`config.mk`:
```
export PLATFORM = asap7
export DESIGN_NAME = d_sequencer
export DESIGN_NICKNAME = d
export VERILOG_FILES = /design/src/rtl/d_sequencer.sv
export SDC_FILE = /design/constraint.sdc
export NUM_CORES = 1
export LEC_CHECK = 0
export ABC_AREA = 1
export BUFFER_PORTS_ARGS = -buffer_cell BUFx3_ASAP7_75t_R
export CAP_MARGIN = 15
export CORE_ASPECT_RATIO = 1.75
export CORE_MARGIN = 1.2
export CORE_UTILIZATION = 50
export CORNER = TC
export CTS_CLUSTER_SIZE = 14
export DETAILED_ROUTE_END_ITERATION = 8
export GPL_ROUTABILITY_DRIVEN = 0
export PLACE_DENSITY = 0.81
export RECOVER_POWER = 100
export SYNTH_ARGS = -nofsm -noshare
export SYNTH_HDL_FRONTEND = slang
export SYNTH_SLANG_ARGS = --single-unit
```
`constraint.sdc`:
```
# times in ps, capacitances in fF
create_clock -name iclk -period 675 [get_ports iclk]
set_input_delay 67.5 -clock iclk [delete_from_list [all_inputs] [get_ports iclk]]
set_output_delay 67.5 -clock iclk [all_outputs]
set_load 0.5 [all_outputs]
```
`src/rtl/d_sequencer.sv`:
```
// Multi-block transfer sequencer for the SD DAT-line driver.
// Issues per-block start pulses, retries CRC failures, waits out card busy.
module d_sequencer #(
  parameter int CNT_W     = 8,
  parameter int MAX_RETRY = 3,
  parameter int TIMEOUT   = 65535
) (
  input  logic             iclk,
  input  logic             irst,
  input  logic             ireq_read,
  input  logic             ireq_write,
  input  logic [CNT_W-1:0] inum_blocks,
  output logic             ostart_read,
  output logic             ostart_write,
  input  logic             idone,
  input  logic             icrc_fail,
  input  logic             idat0,
  output logic             obusy,
  output logic [CNT_W-1:0] oblk_cnt,
  output logic             odone,
  output logic             oerror,
  output logic             oerr_crc,
  output logic             oerr_timeout
);

  localparam int TW = (TIMEOUT > 2) ? $clog2(TIMEOUT) : 1;
  localparam int RW = (MAX_RETRY > 1) ? $clog2(MAX_RETRY + 1) : 1;
  localparam logic [TW-1:0] T_LAST = TW'(TIMEOUT - 1);
  localparam logic [RW-1:0] R_MAX  = RW'(MAX_RETRY);

  typedef enum logic [2:0] {
    S_IDLE,
    S_START,
    S_WAIT,
    S_BUSY,
    S_NEXT,
    S_DONE,
    S_ERROR
  } state_t;

  state_t           state_q, state_d;
  logic             dir_q, dir_d;
  logic [CNT_W-1:0] count_q, count_d;
  logic [CNT_W-1:0] blk_d;
  logic [RW-1:0]    retry_q, retry_d;
  logic [TW-1:0]    timer_q, timer_d;
  logic             crc_d, to_d;

  always_comb begin
    state_d = state_q;
    dir_d   = dir_q;
    count_d = count_q;
    blk_d   = oblk_cnt;
    retry_d = retry_q;
    timer_d = timer_q;
    crc_d   = oerr_crc;
    to_d    = oerr_timeout;
    unique case (state_q)
      S_IDLE: begin
        if (ireq_read || ireq_write) begin
          // dir: 1 = write; read wins a tie
          dir_d   = !ireq_read;
          count_d = (inum_blocks == '0) ? CNT_W'(1)
                                        : inum_blocks;
          blk_d   = '0;
          retry_d = '0;
          crc_d   = 1'b0;
          to_d    = 1'b0;
          state_d = S_START;
        end
      end
      S_START: begin
        timer_d = '0;
        state_d = S_WAIT;
      end
      S_WAIT: begin
        timer_d = timer_q + TW'(1);
        if (idone) begin
          if (!icrc_fail) begin
            if (dir_q) begin
              timer_d = '0;
              state_d = S_BUSY;
            end else begin
              state_d = S_NEXT;
            end
          end else if (retry_q < R_MAX) begin
            retry_d = retry_q + RW'(1);
            state_d = S_START;
          end else begin
            crc_d   = 1'b1;
            state_d = S_ERROR;
          end
        end else if (timer_q == T_LAST) begin
          to_d    = 1'b1;
          state_d = S_ERROR;
        end
      end
      S_BUSY: begin
        timer_d = timer_q + TW'(1);
        if (idat0) begin
          state_d = S_NEXT;
        end else if (timer_q == T_LAST) begin
          to_d    = 1'b1;
          state_d = S_ERROR;
        end
      end
      S_NEXT: begin
        blk_d   = oblk_cnt + CNT_W'(1);
        retry_d = '0;
        state_d = (blk_d == count_q) ? S_DONE
                                     : S_START;
      end
      S_DONE:  state_d = S_IDLE;
      S_ERROR: state_d = S_IDLE;
      default: state_d = S_IDLE;
    endcase
  end

  // Outputs are registered from next-state values
  always_ff @(posedge iclk) begin
    if (!irst) begin
      state_q      <= S_IDLE;
      dir_q        <= 1'b0;
      count_q      <= '0;
      retry_q      <= '0;
      timer_q      <= '0;
      oblk_cnt     <= '0;
      oerr_crc     <= 1'b0;
      oerr_timeout <= 1'b0;
      ostart_read  <= 1'b0;
      ostart_write <= 1'b0;
      obusy        <= 1'b0;
      odone        <= 1'b0;
      oerror       <= 1'b0;
    end else begin
      state_q      <= state_d;
      dir_q        <= dir_d;
      count_q      <= count_d;
      retry_q      <= retry_d;
      timer_q      <= timer_d;
      oblk_cnt     <= blk_d;
      oerr_crc     <= crc_d;
      oerr_timeout <= to_d;
      ostart_read  <= (state_d == S_START) && !dir_d;
      ostart_write <= (state_d == S_START) && dir_d;
      obusy        <= (state_d != S_IDLE);
      odone        <= (state_d == S_DONE);
      oerror       <= (state_d == S_ERROR);
    end
  end

endmodule

```
`asap7_excerpts/config.mk`:
```
# From asap7/config.mk (excerpt)
# A value set with ?= is a default, which the design's own settings replace.
export DONT_USE_CELLS          = *x1p*_ASAP7* *xp*_ASAP7*
export DONT_USE_CELLS          += SDF* ICG*
export IO_PLACER_H             ?= M4
export IO_PLACER_V             ?= M5
export PLACE_DENSITY ?= 0.60
export MIN_ROUTING_LAYER       ?= M2
export MIN_CLK_ROUTING_LAYER   ?= M4
export MAX_ROUTING_LAYER       ?= M7
```
`asap7_excerpts/tech.lef`:
```
# From asap7/lef/asap7_tech_1x_201209.lef (excerpt)
LAYER M2
  TYPE ROUTING ;
  DIRECTION HORIZONTAL ;
  WIDTH 0.018 ;
  PITCH 0.045 0.036 ;
END M2
LAYER M3
  TYPE ROUTING ;
  DIRECTION VERTICAL ;
  PITCH 0.036 ;
  WIDTH 0.018 ;
END M3
LAYER M4
  TYPE ROUTING ;
  DIRECTION HORIZONTAL ;
  PITCH 0.048 ;
  WIDTH 0.024 ;
END M4
LAYER M5
  TYPE ROUTING ;
  DIRECTION VERTICAL ;
  PITCH 0.048 ;
  WIDTH 0.024 ;
END M5
LAYER M6
  TYPE ROUTING ;
  DIRECTION HORIZONTAL ;
  PITCH 0.064 ;
  WIDTH 0.032 ;
END M6
LAYER M7
  TYPE ROUTING ;
  DIRECTION VERTICAL ;
  PITCH 0.064 ;
  WIDTH 0.032 ;
  TYPE ROUTING ;
  DIRECTION VERTICAL ;
END M7
# From asap7/lef/asap7sc7p5t_28_R_1x_220121a.lef (excerpt)
SITE asap7sc7p5t
  CLASS CORE ;
  SIZE 0.054 BY 0.270 ;
END asap7sc7p5t
```
`asap7_excerpts/setRC.tcl`:
```
# From asap7/setRC.tcl (excerpt)
# kohm/um and fF/um, for estimates until the routed wires are extracted.
set_layer_rc -layer M2 -resistance 4.62311E-02 -capacitance 1.84542E-01
set_layer_rc -layer M3 -resistance 3.63251E-02 -capacitance 1.53955E-01
set_layer_rc -layer M4 -resistance 2.03083E-02 -capacitance 1.89434E-01
set_layer_rc -layer M5 -resistance 1.93005E-02 -capacitance 1.71593E-01
set_layer_rc -layer M6 -resistance 1.18619E-02 -capacitance 1.76146E-01
set_layer_rc -layer M7 -resistance 1.25311E-02 -capacitance 1.47030E-01
set_wire_rc -signal -resistance 3.23151E-02 -capacitance 1.73323E-01
set_wire_rc -clock -resistance 5.13971E-02 -capacitance 1.44549E-01
```
`asap7_excerpts/cells.lib`:
```
/* Parts of the Liberty data used for synthesis and timing (excerpt, values as in the source). It
   holds, for a selection of cell families, the type with the most total area after synthesis (run
   1). It also covers part of the worst setup path after synthesis (run 1). Some of that path's arcs
   have their delay table, in full. Of an arc's conditions, only those that set its delay on the
   path are kept. The other tables are samples, cut to their first index points. All files have the
   units and conditions of the first. Everything else is left out. */
/* asap7/lib/NLDM/asap7sc7p5t_INVBUF_RVT_TT_nldm_220122.lib.gz */
library (asap7sc7p5t_INVBUF_RVT_TT_nldm_211120) {
  delay_model : table_lookup;
  capacitive_load_unit (1,ff);
  leakage_power_unit : "1pW";
  time_unit : "1ps";
  voltage_unit : "1V";
  nom_temperature : 25;
  nom_voltage : 0.7;
  operating_conditions (PVT_0P7V_25C) {
    process : 1;
    temperature : 25;
    voltage : 0.7;
  }
  lu_table_template (delay_template_7x7_x1) {
    variable_1 : input_net_transition;
    variable_2 : total_output_net_capacitance;
  }
  power_lut_template (power_template_7x7_x1) {
    variable_1 : input_transition_time;
    variable_2 : total_output_net_capacitance;
  }
  cell (INVx1_ASAP7_75t_R) {
    area : 0.04374;
    leakage_power () {
      value : 51.1588;
    }
    pin (Y) {
      direction : output;
      function : "!A";
      timing () {
        related_pin : "A";
        timing_sense : negative_unate;
        timing_type : combinational;
        cell_fall (delay_template_7x7_x1) {
          index_1 ("5, 10, 20, 40, 80, 160, 320");
          index_2 ("0.72, 1.44, 2.88, 5.76, 11.52, 23.04, 46.08");
          values ( \
            "6.00518, 8.39622, 13.0781, 22.4237, 41.1426, 78.379, 153.031", \
            "7.71302, 10.1596, 14.8368, 24.1492, 42.761, 80.0613, 154.617", \
            "10.1061, 13.3743, 18.4017, 27.697, 46.399, 83.5346, 158.105", \
            "13.269, 17.8226, 24.5832, 35.049, 53.655, 90.7296, 165.181", \
            "17.3575, 23.7179, 33.1966, 47.1425, 68.0362, 105.158, 179.514", \
            "22.5185, 31.2389, 44.3655, 63.7283, 92.1292, 134.491, 208.906", \
            "28.6074, 40.4989, 58.5851, 85.3283, 124.678, 182.428, 267.697" \
          );
        }
      }
      internal_power () {
        related_pin : "A";
        rise_power (power_template_7x7_x1) {
          index_1 ("5, 10");
          index_2 ("0.72, 1.44");
          values ( \
            "0.121576, 0.124757", \
            "0.116237, 0.119238" \
          );
        }
      }
    }
    pin (A) {
      direction : input;
      capacitance : 0.619928;
      rise_capacitance : 0.619928;
      fall_capacitance : 0.619647;
    }
  }
}
/* asap7/lib/NLDM/asap7sc7p5t_OA_RVT_TT_nldm_211120.lib.gz */
library (asap7sc7p5t_OA_RVT_TT_nldm_211120) {
  lu_table_template (delay_template_7x7_x1) {
    variable_1 : input_net_transition;
    variable_2 : total_output_net_capacitance;
  }
  cell (OA21x2_ASAP7_75t_R) {
    area : 0.10206;
    pin (Y) {
      direction : output;
      function : "(A1 * B) + (A2 * B)";
      timing () {
        related_pin : "B";
        timing_sense : positive_unate;
        timing_type : combinational;
        when : "(A1 * !A2)";
        cell_rise (delay_template_7x7_x1) {
          index_1 ("5, 10, 20, 40, 80, 160, 320");
          index_2 ("1.44, 2.88, 5.76, 11.52, 23.04, 46.08, 92.16");
          values ( \
            "21.7928, 25.4705, 31.8497, 43.6419, 66.6094, 112.272, 203.448", \
            "22.9436, 26.6196, 33.0126, 44.8115, 67.7867, 113.45, 204.626", \
            "25.2324, 28.9025, 35.2839, 47.0827, 70.0692, 115.737, 206.917", \
            "29.2952, 33.0099, 39.4472, 51.2875, 74.2873, 119.955, 211.137", \
            "35.3927, 39.2085, 45.718, 57.6294, 80.7269, 126.425, 217.599", \
            "43.9124, 47.909, 54.5765, 66.5786, 89.7647, 135.739, 226.766", \
            "55.1543, 59.5648, 66.5564, 78.8002, 101.9, 147.681, 239.123" \
          );
        }
      }
    }
    pin (A1) {
      direction : input;
      capacitance : 0.554684;
      rise_capacitance : 0.547145;
      fall_capacitance : 0.554684;
    }
    pin (A2) {
      direction : input;
      capacitance : 0.584891;
      rise_capacitance : 0.583924;
      fall_capacitance : 0.584891;
    }
    pin (B) {
      direction : input;
      capacitance : 0.572654;
      rise_capacitance : 0.572654;
      fall_capacitance : 0.565111;
    }
  }
}
/* asap7/lib/NLDM/asap7sc7p5t_SEQ_RVT_TT_nldm_220123.lib */
library (asap7sc7p5t_SEQ_RVT_TT_nldm_220123) {
  power_lut_template (passive_power_template_7x1) {
    variable_1 : input_transition_time;
  }
  cell (DFFHQNx1_ASAP7_75t_R) {
    area : 0.2916;
    leakage_power () {
      value : 229.737;
    }
    pin (QN) {
      direction : output;
      function : "IQN";
    }
    pin (CLK) {
      direction : input;
      capacitance : 0.474736;
      rise_capacitance : 0.474467;
      fall_capacitance : 0.474736;
      internal_power () {
        when : "(!D * !QN)";
        fall_power (passive_power_template_7x1) {
          index_1 ("5, 10");
          values ( \
            "0.573837, 0.570405" \
          );
        }
      }
    }
    pin (D) {
      direction : input;
      capacitance : 0.558822;
      rise_capacitance : 0.558822;
      fall_capacitance : 0.555706;
    }
    ff (IQN,IQNN) {
      clocked_on : "CLK";
      next_state : "!D";
    }
  }
}
/* asap7/lib/NLDM/asap7sc7p5t_SIMPLE_RVT_TT_nldm_211120.lib.gz */
library (asap7sc7p5t_SIMPLE_RVT_TT_nldm_211120) {
  cell (AND3x1_ASAP7_75t_R) {
    area : 0.08748;
    leakage_power () {
      value : 100.76;
    }
    pin (Y) {
      direction : output;
      function : "(A * B * C)";
    }
    pin (A) {
      direction : input;
      capacitance : 0.589755;
      rise_capacitance : 0.589102;
      fall_capacitance : 0.589755;
    }
    pin (B) {
      direction : input;
      capacitance : 0.553015;
      rise_capacitance : 0.553015;
      fall_capacitance : 0.541101;
    }
    pin (C) {
      direction : input;
      capacitance : 0.55229;
      rise_capacitance : 0.55229;
      fall_capacitance : 0.539277;
    }
  }
  cell (NAND2x1_ASAP7_75t_R) {
    area : 0.08748;
    leakage_power () {
      value : 91.2355;
    }
    pin (Y) {
      direction : output;
      function : "(!A) + (!B)";
    }
    pin (A) {
      direction : input;
      capacitance : 0.990183;
      rise_capacitance : 0.990183;
      fall_capacitance : 0.953971;
    }
    pin (B) {
      direction : input;
      capacitance : 0.990331;
      rise_capacitance : 0.988843;
      fall_capacitance : 0.990331;
    }
  }
  cell (NOR2x1_ASAP7_75t_R) {
    area : 0.08748;
    leakage_power () {
      value : 82.0628;
    }
    pin (Y) {
      direction : output;
      function : "(!A * !B)";
    }
    pin (A) {
      direction : input;
      capacitance : 1.00136;
      rise_capacitance : 0.963743;
      fall_capacitance : 1.00136;
    }
    pin (B) {
      direction : input;
      capacitance : 1.01718;
      rise_capacitance : 1.01718;
      fall_capacitance : 1.01471;
    }
  }
}
```
# == Cells and area after synthesis (run 1), for the excerpt's cell types ==
# synth_cell_usage
cell,count,area_um2
DFFHQNx1,45,13.122
INVx1,58,2.537
NOR2x1,25,2.187
NAND2x1,23,2.012
AND3x1,20,1.750
OA21x2,12,1.225
types not in the excerpt (27),131,15.324
total,314,38.156

# == Worst setup path after synthesis (run 1), arc by arc ==
# No wires, ideal clock.
# synth_path_start
path_type,reg-to-reg
launch_clock_arrival_ps,0.0
# synth_path_arcs
cell,arc,edges,input_slew_ps,load_cap_fF,cell_delay_ps,out_arrival_ps
DFFHQNx1,CLK -> QN,rise -> rise,0.0,5.34,69.3,69.3
INVx4,A -> Y,rise -> fall,57.3,7.17,21.8,91.1
NOR2x1,B -> Y,fall -> rise,24.6,3.38,25.0,116.2
INVx1,A -> Y,rise -> fall,37.6,0.57,12.0,128.2
AO21x1,B -> Y,fall -> fall,12.9,1.17,24.7,152.8
AO21x1,A1 -> Y,fall -> fall,12.8,5.14,38.0,190.8
INVx2,A -> Y,fall -> rise,39.2,5.35,26.4,217.3
OA21x2,B -> Y,rise -> rise,31.6,0.57,25.4,242.6
OA21x2,B -> Y,rise -> rise,9.3,0.56,20.5,263.1
# synth_capture
t_arrival_ps,263.1
t_required_ps,657.6
slack_ps,394.4

==> impl_metrics.json, run 1 <==
{
  "clockPowerShare_pct": 25.6,
  "r2r_end": "obusy",
  "fin_setup_tns_ps": 0,
  "skew_ps": 3.46,
  "cts_resized": 0,
  "synth.yosys.seq_area_share_pct": 34.4,
  "rows": 42,
  "clk_latency_ps": 57,
  "wirelength_microns": 686,
  "powerDensity_nw_per_um2": 4590,
  "ys_types": 33,
  "m3WireLength_microns": 396,
  "seqPwrFrac_pct": 46.6,
  "finalNonFillerCells": 430,
  "cts_tree": "done",
  "yosys_warnings": 1,
  "fmax_mhz": 2920,
  "overflow": 0,
  "crit_end": "obusy",
  "synthCells": 314,
  "hold_viol_final": 0,
  "grtUsageTotal_pct": 7.14,
  "crit_required_ps": 726,
  "n_antenna_cell": 0,
  "period_share_pct": 50.7,
  "tightest_slew_ps": 109,
  "dpl_cell_area_sq_um": 42.7,
  "drtPass1Iterations": 4,
  "cts_buffers": 5,
  "drt_iter0_markers": 49,
  "cp-start-kind": "flip-flop",
  "crit_start": "oblk_cnt[0]",
  "clkSinkCount": 45,
  "drv_slew": 0,
  "swShare_pct": 32.3,
  "run_status": "finished, final reports clean",
  "h-tree-depth": 2,
  "drc": 0,
  "rr_startpoint": "oblk_cnt[0]",
  "die_h_microns": 14.0,
  "num_vias": 2549,
  "ctsHoldBuffers": 0,
  "internal_power_mw": 0.133,
  "critical_path_arrival_ps": 393,
  "crit_fanout": 6,
  "grt_pass1_vias": 2611,
  "r2r_slack_ps": 333,
  "viasPerCell": 5.93,
  "drive_above_1_share_pct": 26.0,
  "rr_worst_depth": 9,
  "crit_type": "reg -> reg",
  "net-switching-power_mw": 0.0636,
  "wire_per_inst_microns": 1.60,
  "wl_m2_microns": 230,
  "comb_power_share_pct": 27.7,
  "min_period_ps": 342,
  "synth_seq_cells": 45,
  "detailedPlacementHpwl_microns": 546,
  "worstSetupEndpointType": "flip-flop",
  "max_slew_margin_pct": 66.1,
  "dp_cells": 422,
  "syn_nets": 329,
  "syn_area_sq_um": 38.2,
  "grt_setup_unrepaired": "no",
  "cap_violations": 0,
  "grt_pass1_wl_microns": 1160,
  "coreArea_sq_um": 74.1,
  "path_clk_slew_ps": 26,
  "setup_violations": 0,
  "grt_start_max_net_pins": 22,
  "start_util_pct": 51.5,
  "detail-route-antenna-nets": 0,
  "die_area_sq_um": 126,
  "syn_to_final_growth_pct": 12.6,
  "design_area_sq_um": 43.0,
  "postCtsSetupRepairBufs": 0,
  "route.m4.wl_microns": 40,
  "clockRootBuffer": "BUFx4",
  "fin_nets": 360,
  "fp.dieW_microns": 9.00,
  "irDropWorstVdd_mv": 1.53,
  "numPortBuffers": 29,
  "syn_area_per_cell_sq_um": 0.122,
  "leakage_nw": 36.2,
  "cts_buffer_depth": 2,
  "io_pins": 30,
  "hp-class": "in -> reg"
}
==> worst min path at each step <==
stage | slack [ps] | cells past startpoint | end | from
floorplan | 52 | 1 | timer_q[11] | timer_q[11]
global placement | 54 | 1 | timer_q[11] | timer_q[11]
detailed placement | 56 | 1 | timer_q[11] | timer_q[11]
CTS | 31 | 3 | count_q[0] | inum_blocks[0]
global route | 29 | 3 | count_q[0] | inum_blocks[0]
finish | 30 | 3 | count_q[0] | inum_blocks[0]
==> sequential cells by signal (all words and copies together), names as in the netlist, 2 cells and up <==
| name | count |
|---|---|
| state_q | 3 |
| oblk_cnt | 8 |
| count_q | 8 |
| retry_q | 2 |
| timer_q | 16 |
==> metrics by stage <==
stage	utilization [%]	hold WS, ps	power (mW)	setup slack (ps)
final	58.0	30.2	0.197	333
after global routing	58.0	28.8	0.204	317
after CTS	58.9	30.6	0.200	367
after detailed placement	57.6	55.6	0.152	358
after global placement	57.6	53.8	0.151	367
after floorplan	-	51.6	0.144	394
==> synthesized netlist by cell type (all sizes together) <==
cell type | number | area, sq um
INV | 64 | 2.92
DFFHQN | 45 | 13.1
NOR2 | 31 | 3.06
NAND2 | 28 | 2.74
AND3 | 21 | 1.95
AO21 | 17 | 1.49
AND2 | 16 | 1.46
AOI21 | 14 | 1.63
OAI21 | 13 | 1.52
OA21 | 12 | 1.22
XOR2 | 9 | 1.49
NAND3 | 8 | 1.28
OA211 | 8 | 0.933
AO32 | 7 | 0.816
BUF | 5 | 0.452
AOI211 | 3 | 0.525
NOR3 | 3 | 0.481
AND5 | 2 | 0.233
OR2 | 2 | 0.175
OR3 | 2 | 0.175
AND4 | 1 | 0.102
OR4 | 1 | 0.102
OR5 | 1 | 0.117
XNOR2 | 1 | 0.160
==> cells by family after synthesis <==
logic type,share of synthesized area [%]
AND/OR/NAND/NOR,31.1
AO/OA/AOI/OAI,21.3
buffers and inverters,8.83
flip-flops,34.4
XOR/XNOR,4.32
==> cells in the final DEF (no fill, tap or decap), drive strengths merged <==
cell type  synthesis  layout
NAND3              8       8
NOR3               3       3
BUF                5      37
XOR2               9       9
AOI211             3       3
OR4                1       1
AND3              21      21
OR5                1       1
AO21              17      17
AND5               2       2
INV               64      64
DFFHQN            45      45
AOI21             14      14
OR3                2       2
NOR2              31      31
XNOR2              1       1
AND4               1       1
OA21              12      12
OA211              8       8
OR2                2       2
NAND2             28      28
AND2              16      16
OAI21             13      13
AO32               7       7
==> worst max-delay path: stages, from the launching register on <==
cell,delay [ps]
DFFHQNx1,73
NOR2x1,46
NAND2x1,53
NOR2x2,22
NAND2x1,28
XOR2x1,34
XOR2x1,26
NOR2x1,15
AOI21x1,19
AOI21x1,14
==> power by group through the flow <==
stage	clock network [mW]	registers, mW	logic, mW
2_1_floorplan	0	0.0942	0.0500
3_3_place_gp	0	0.0954	0.0560
3_5_place_dp	0	0.0955	0.0566
4_1_cts	0.0512	0.0920	0.0568
5_1_grt	0.0540	0.0923	0.0575
6_report	0.0505	0.0919	0.0547
==> per-layer routing <==
| metal | track usage, % | part of all wire, % | vias to the layer above |
|---|---|---|---|
| M1 | - | - | 1076 |
| M2 | 13.2 | 34 | 1359 |
| M3 | 16.8 | 58 | 93 |
| M4 | 1.84 | 5.8 | 21 |
| M5 | 2.21 | 2.8 | 0 |
| M6 | 0 | 0 | 0 |
| M7 | 0 | 0 | - |
==> area by class of cell <==
class	count	area, sq um
Clock buffer	8	0.948
Fill cell	411	31.1
Inverter	64	2.83
Multi-Input combinational cell	200	21.3
Sequential cell	45	13.1
Tap cell	84	2.45
Timing Repair Buffer	29	2.35
No activity file was read; power rests on OpenSTA's default activity.
==> inputs of run 2 (changes only) <==
- PLACE_DENSITY: 0.81 -> 0.84
- clock period: 675 -> 297 ps (I/O delays scaled with it)
==> impl_metrics.json, run 2 (synthesis results as in run 1) <==
{
  "run_status": "finished, final reports clean",
  "drv_slew": 0,
  "cp-start-kind": "flip-flop",
  "wire_per_inst_microns": 1.65,
  "final_cell_mix": "INVx1 (60), DFFHQNx1 (43), NOR2x1 (25)",
  "setup_violations": 0,
  "max_slew_margin_pct": 75.8,
  "postCtsSetupRepairBufs": 0,
  "start_util_pct": 51.5,
  "syn_to_final_growth_pct": 15.5,
  "hold_viol_final": 0,
  "pre_cts_slack_ps": 7.56,
  "h-tree-depth": 2,
  "critical_path_arrival_ps": 336,
  "crit_fanout": 7,
  "num_vias": 2678,
  "drtPass1Iterations": 4,
  "grtUsageTotal_pct": 7.43,
  "fin_setup_tns_ps": 0,
  "multiInputGateArea_sq_um": 21.5,
  "route.m4.wl_microns": 47,
  "fin_nets": 372,
  "wirelength_microns": 725,
  "grt_pass1_wl_microns": 1180,
  "finalWorstSetupSlack_ps": 7.83,
  "clockRootBuffer": "BUFx4",
  "tightest_slew_ps": 77.5,
  "min_period_ps": 289,
  "skew_ps": 3.31,
  "top_layer_used": "M5",
  "drive_above_1_share_pct": 30.6,
  "drc": 0,
  "fillers": 392,
  "clkSinkCount": 45,
  "seqCellArea_sq_um": 13.2,
  "drt_iter0_markers": 34,
  "grt_pass1_vias": 2705,
  "grt_start_max_net_pins": 22,
  "die_area_sq_um": 126,
  "clk_latency_ps": 57,
  "numPortBuffers": 29,
  "path_clk_slew_ps": 25,
  "n_antenna_cell": 0,
  "cts_buffers": 5,
  "fmax_mhz": 3460,
  "crit_type": "reg -> reg",
  "finalNonFillerCells": 440,
  "leakage_nw": 37.9,
  "detail-route-antenna-nets": 0,
  "viasPerCell": 6.09,
  "worstSetupEndpointType": "flip-flop",
  "cts_buffer_depth": 2,
  "fp.dieW_microns": 9.00,
  "powerDensity_nw_per_um2": 10100,
  "largest_reg_flops": 16,
  "die_h_microns": 14.0,
  "regMostFlops": "timer_q",
  "finalPower_mw": 0.445,
  "rows": 42,
  "irDropWorstVdd_mv": 3.68,
  "wl_m2_microns": 215,
  "m3WireLength_microns": 433,
  "crit_required_ps": 344,
  "final_common_cell": "INVx1",
  "overflow": 0,
  "dp_cells": 431,
  "top_regs": "timer_q x16, count_q x8, oblk_cnt x8",
  "cts_tree": "done",
  "hp-class": "in -> reg",
  "grt_setup_unrepaired": "no",
  "coreArea_sq_um": 74.1,
  "period_share_pct": 97.4,
  "cap_violations": 0,
  "io_pins": 30,
  "detailedPlacementHpwl_microns": 602
}
## run 2: cell types whose count changed in the layout (fill, tap and decap cells not counted), moves of 3 or more
cell / previous run / this run
BUFx3: 16 / 21
BUFx2: 13 / 19
NAND2x2: 2 / 5
NAND2x1: 26 / 23
## run 2: area by class of cell
| class | count | share of cell area (%) |
|---|---|---|
| multi-input combinational | 200 | 48.8 |
| sequential | 45 | 29.8 |
| timing repair buffer | 41 | 7.64 |
| inverter | 64 | 6.55 |
| tap | 84 | 5.56 |
| clock buffer | 6 | 1.62 |
## run 2: worst max-delay path, cell delays in order, from the launching register on
cell and delay [ps]:
DFFHQNx2 78, AND3x1 41, NAND2x1 44, INVx1 44, NOR2x1 21, AOI21x1 14
AOI21x1 13, BUFx2 20
## run 2: routing by layer
metal,vias up,track usage [%]
M7,-,0
M6,0,0
M5,0,3.03
M4,24,1.87
M3,101,18.3
M2,1455,12.2
M1,1098,-
## run 2: repair_timing
action,CTS,global route
endpoints found under the setup margin,0,3
resized for setup,0,2
hold endpoints to repair,1,1
hold buffers,2,1
## run 2: through the flow
stage	hold slack, ps	util, %	cell area (sq um)
CTS	1.69	59.9	44.4
finish	2.91	59.5	44.1
global route	0.0239	59.5	44.1
global placement	53.4	58.8	43.5
floorplan	39.1	-	38.2
detailed placement	55.5	58.8	43.5
## run 2: where the power goes
| part | internal [mW] | total, mW | switching, mW |
|---|---|---|---|
| Sequential | 0.198 | 0.209 | 0.0111 |
| Combinational | 0.0557 | 0.136 | 0.0799 |
| Clock | 0.0448 | 0.100 | 0.0552 |
| Total | 0.299 | 0.445 | 0.146 |
## run 2: worst paths after layout
kind | start | endpoint | slack [ps] | cells after the start
min | inum_blocks[5] | count_q[5] | 3 | 2
min reg2reg | timer_q[11] | timer_q[11] | 55 | 1
max | state_q[2] | count_q[0] | 8 | 7
max reg2reg | state_q[2] | count_q[0] | 8 | 7
==> inputs of run 3 (changes only) <==
==> constraint.sdc (replaced) <==
# times in ps, capacitances in fF
create_clock -name iclk -period 297 [get_ports iclk]
set_input_delay 14.85 -clock iclk [delete_from_list [all_inputs] [get_ports iclk]]
set_output_delay 14.85 -clock iclk [all_outputs]
set_load 0.5 [all_outputs]
==> impl_metrics.json, run 3 (synthesis results as in run 1) <==
{
  "syn_to_final_growth_pct": 17.2,
  "min_period_ps": 289,
  "detailedPlacementHpwl_microns": 602,
  "drc": 0,
  "net-switching-power_mw": 0.146,
  "h-tree-depth": 2,
  "drive_above_1_share_pct": 32.3,
  "worstSetupEndpointType": "flip-flop",
  "seqCellArea_sq_um": 13.2,
  "route.m4.wl_microns": 46,
  "final_cell_mix": "INVx1 (60), DFFHQNx1 (43), BUFx2 (28)",
  "wirelength_microns": 731,
  "fillers": 387,
  "largest_reg_flops": 16,
  "comb_power_share_pct": 30.8,
  "clockRootBuffer": "BUFx4",
  "hp-class": "in -> reg",
  "multiInputGateArea_sq_um": 21.5,
  "tightest_slew_ps": 77.2,
  "m3WireLength_microns": 434,
  "viasPerCell": 6.00,
  "fin_setup_tns_ps": 0,
  "cp-start-kind": "flip-flop",
  "fp.dieW_microns": 9.00,
  "clockPowerShare_pct": 22.3,
  "crit_type": "reg -> reg",
  "grt_setup_unrepaired": "no",
  "io_pins": 30,
  "grtUsageTotal_pct": 7.50,
  "fin_nets": 381,
  "postCtsSetupRepairBufs": 0,
  "final_common_cell": "INVx1",
  "critical_path_arrival_ps": 336,
  "grt_pass1_wl_microns": 1200,
  "drt_iter0_markers": 44,
  "wire_per_inst_microns": 1.63,
  "irDropWorstVdd_mv": 3.66,
  "cts_tree": "done",
  "leakage_nw": 38.5,
  "detail-route-antenna-nets": 0,
  "clk_latency_ps": 57,
  "hold_viol_final": 0,
  "numPortBuffers": 29,
  "internal_power_mw": 0.300,
  "path_clk_slew_ps": 24,
  "period_share_pct": 97.3,
  "clkSinkCount": 45,
  "finalNonFillerCells": 449,
  "cts_buffer_depth": 2,
  "crit_fanout": 7,
  "skew_ps": 3.31,
  "start_util_pct": 51.5,
  "setup_violations": 0,
  "holdPathStages": 3,
  "regMostFlops": "timer_q",
  "drtPass1Iterations": 4,
  "dp_cells": 431,
  "die_h_microns": 14.0,
  "top_regs": "timer_q x16, count_q x8, oblk_cnt x8",
  "grt_start_max_net_pins": 22,
  "swShare_pct": 32.8,
  "rr_worst_depth": 7,
  "grt_pass1_vias": 2771,
  "dpl_cell_area_sq_um": 43.5,
  "cap_violations": 0,
  "fmax_mhz": 3460,
  "powerDensity_nw_per_um2": 9980,
  "num_vias": 2696,
  "crit_required_ps": 344,
  "overflow": 0,
  "coreArea_sq_um": 74.1,
  "design_area_sq_um": 44.7,
  "run_status": "finished, final reports clean",
  "cts_buffers": 5,
  "drv_slew": 0,
  "die_area_sq_um": 126,
  "seqPwrFrac_pct": 46.9,
  "rows": 42,
  "max_slew_margin_pct": 75.9,
  "wl_m2_microns": 219,
  "n_antenna_cell": 0
}
-- run 3: power by group through the flow --
stage	clock network [mW]	logic (mW)	registers [mW]
final	0.0995	0.138	0.209
after global routing	0.106	0.144	0.210
after CTS	0.101	0.142	0.210
after detailed placement	0	0.139	0.217
after global placement	0	0.138	0.217
after floorplan	0	0.114	0.214
-- run 3: cell type report --
type | instances | area share, %
Tap cell | 84 | 5.48
Clock buffer | 6 | 1.60
Sequential cell | 45 | 29.4
Timing Repair Buffer | 50 | 9.00
Inverter | 64 | 6.46
Multi-Input combinational cell | 200 | 48.1
-- run 3: repair_timing --
action	CTS	global route
gates resized for setup	0	2
endpoints found under the setup margin	0	3
hold buffers	12	0
endpoints found under the hold margin	16	0
-- run 3: worst paths after layout --
path | start | end | slack (ps)
hold / removal | inum_blocks[5] | count_q[5] | 5
hold reg to reg | timer_q[11] | timer_q[11] | 55
setup / recovery | state_q[2] | count_q[0] | 8
setup reg to reg | state_q[2] | count_q[0] | 8
-- run 3: critical path, stage by stage, from the launching register on --
cell	delay, ps
DFFHQNx2	78
AND3x1	41
NAND2x1	44
INVx1	44
NOR2x1	21
AOI21x1	14
AOI21x1	13
BUFx2	20
-- run 3: stage by stage --
stage | util [%] | hold slack [ps] | power (mW) | setup slack (ps)
detailed placement | 58.8 | 42.0 | 0.356 | 7.56
global placement | 58.8 | 41.1 | 0.355 | 9.52
floorplan | - | 24.2 | 0.328 | 16.4
finish | 60.4 | 5.20 | 0.446 | 7.97
CTS | 60.9 | 3.86 | 0.453 | 8.49
global route | 60.4 | 2.87 | 0.460 | 0.639
-- run 3: metal layers --
layer  share of wire, %  track usage, %  vias to the layer above
M2                   30            12.2                     1451
M4                  6.3            1.84                       26
M7                    0               0                        -
M5                  4.2            3.20                        0
M3                   59            18.5                      103
M6                    0               0                        0
M1                    -               -                     1116
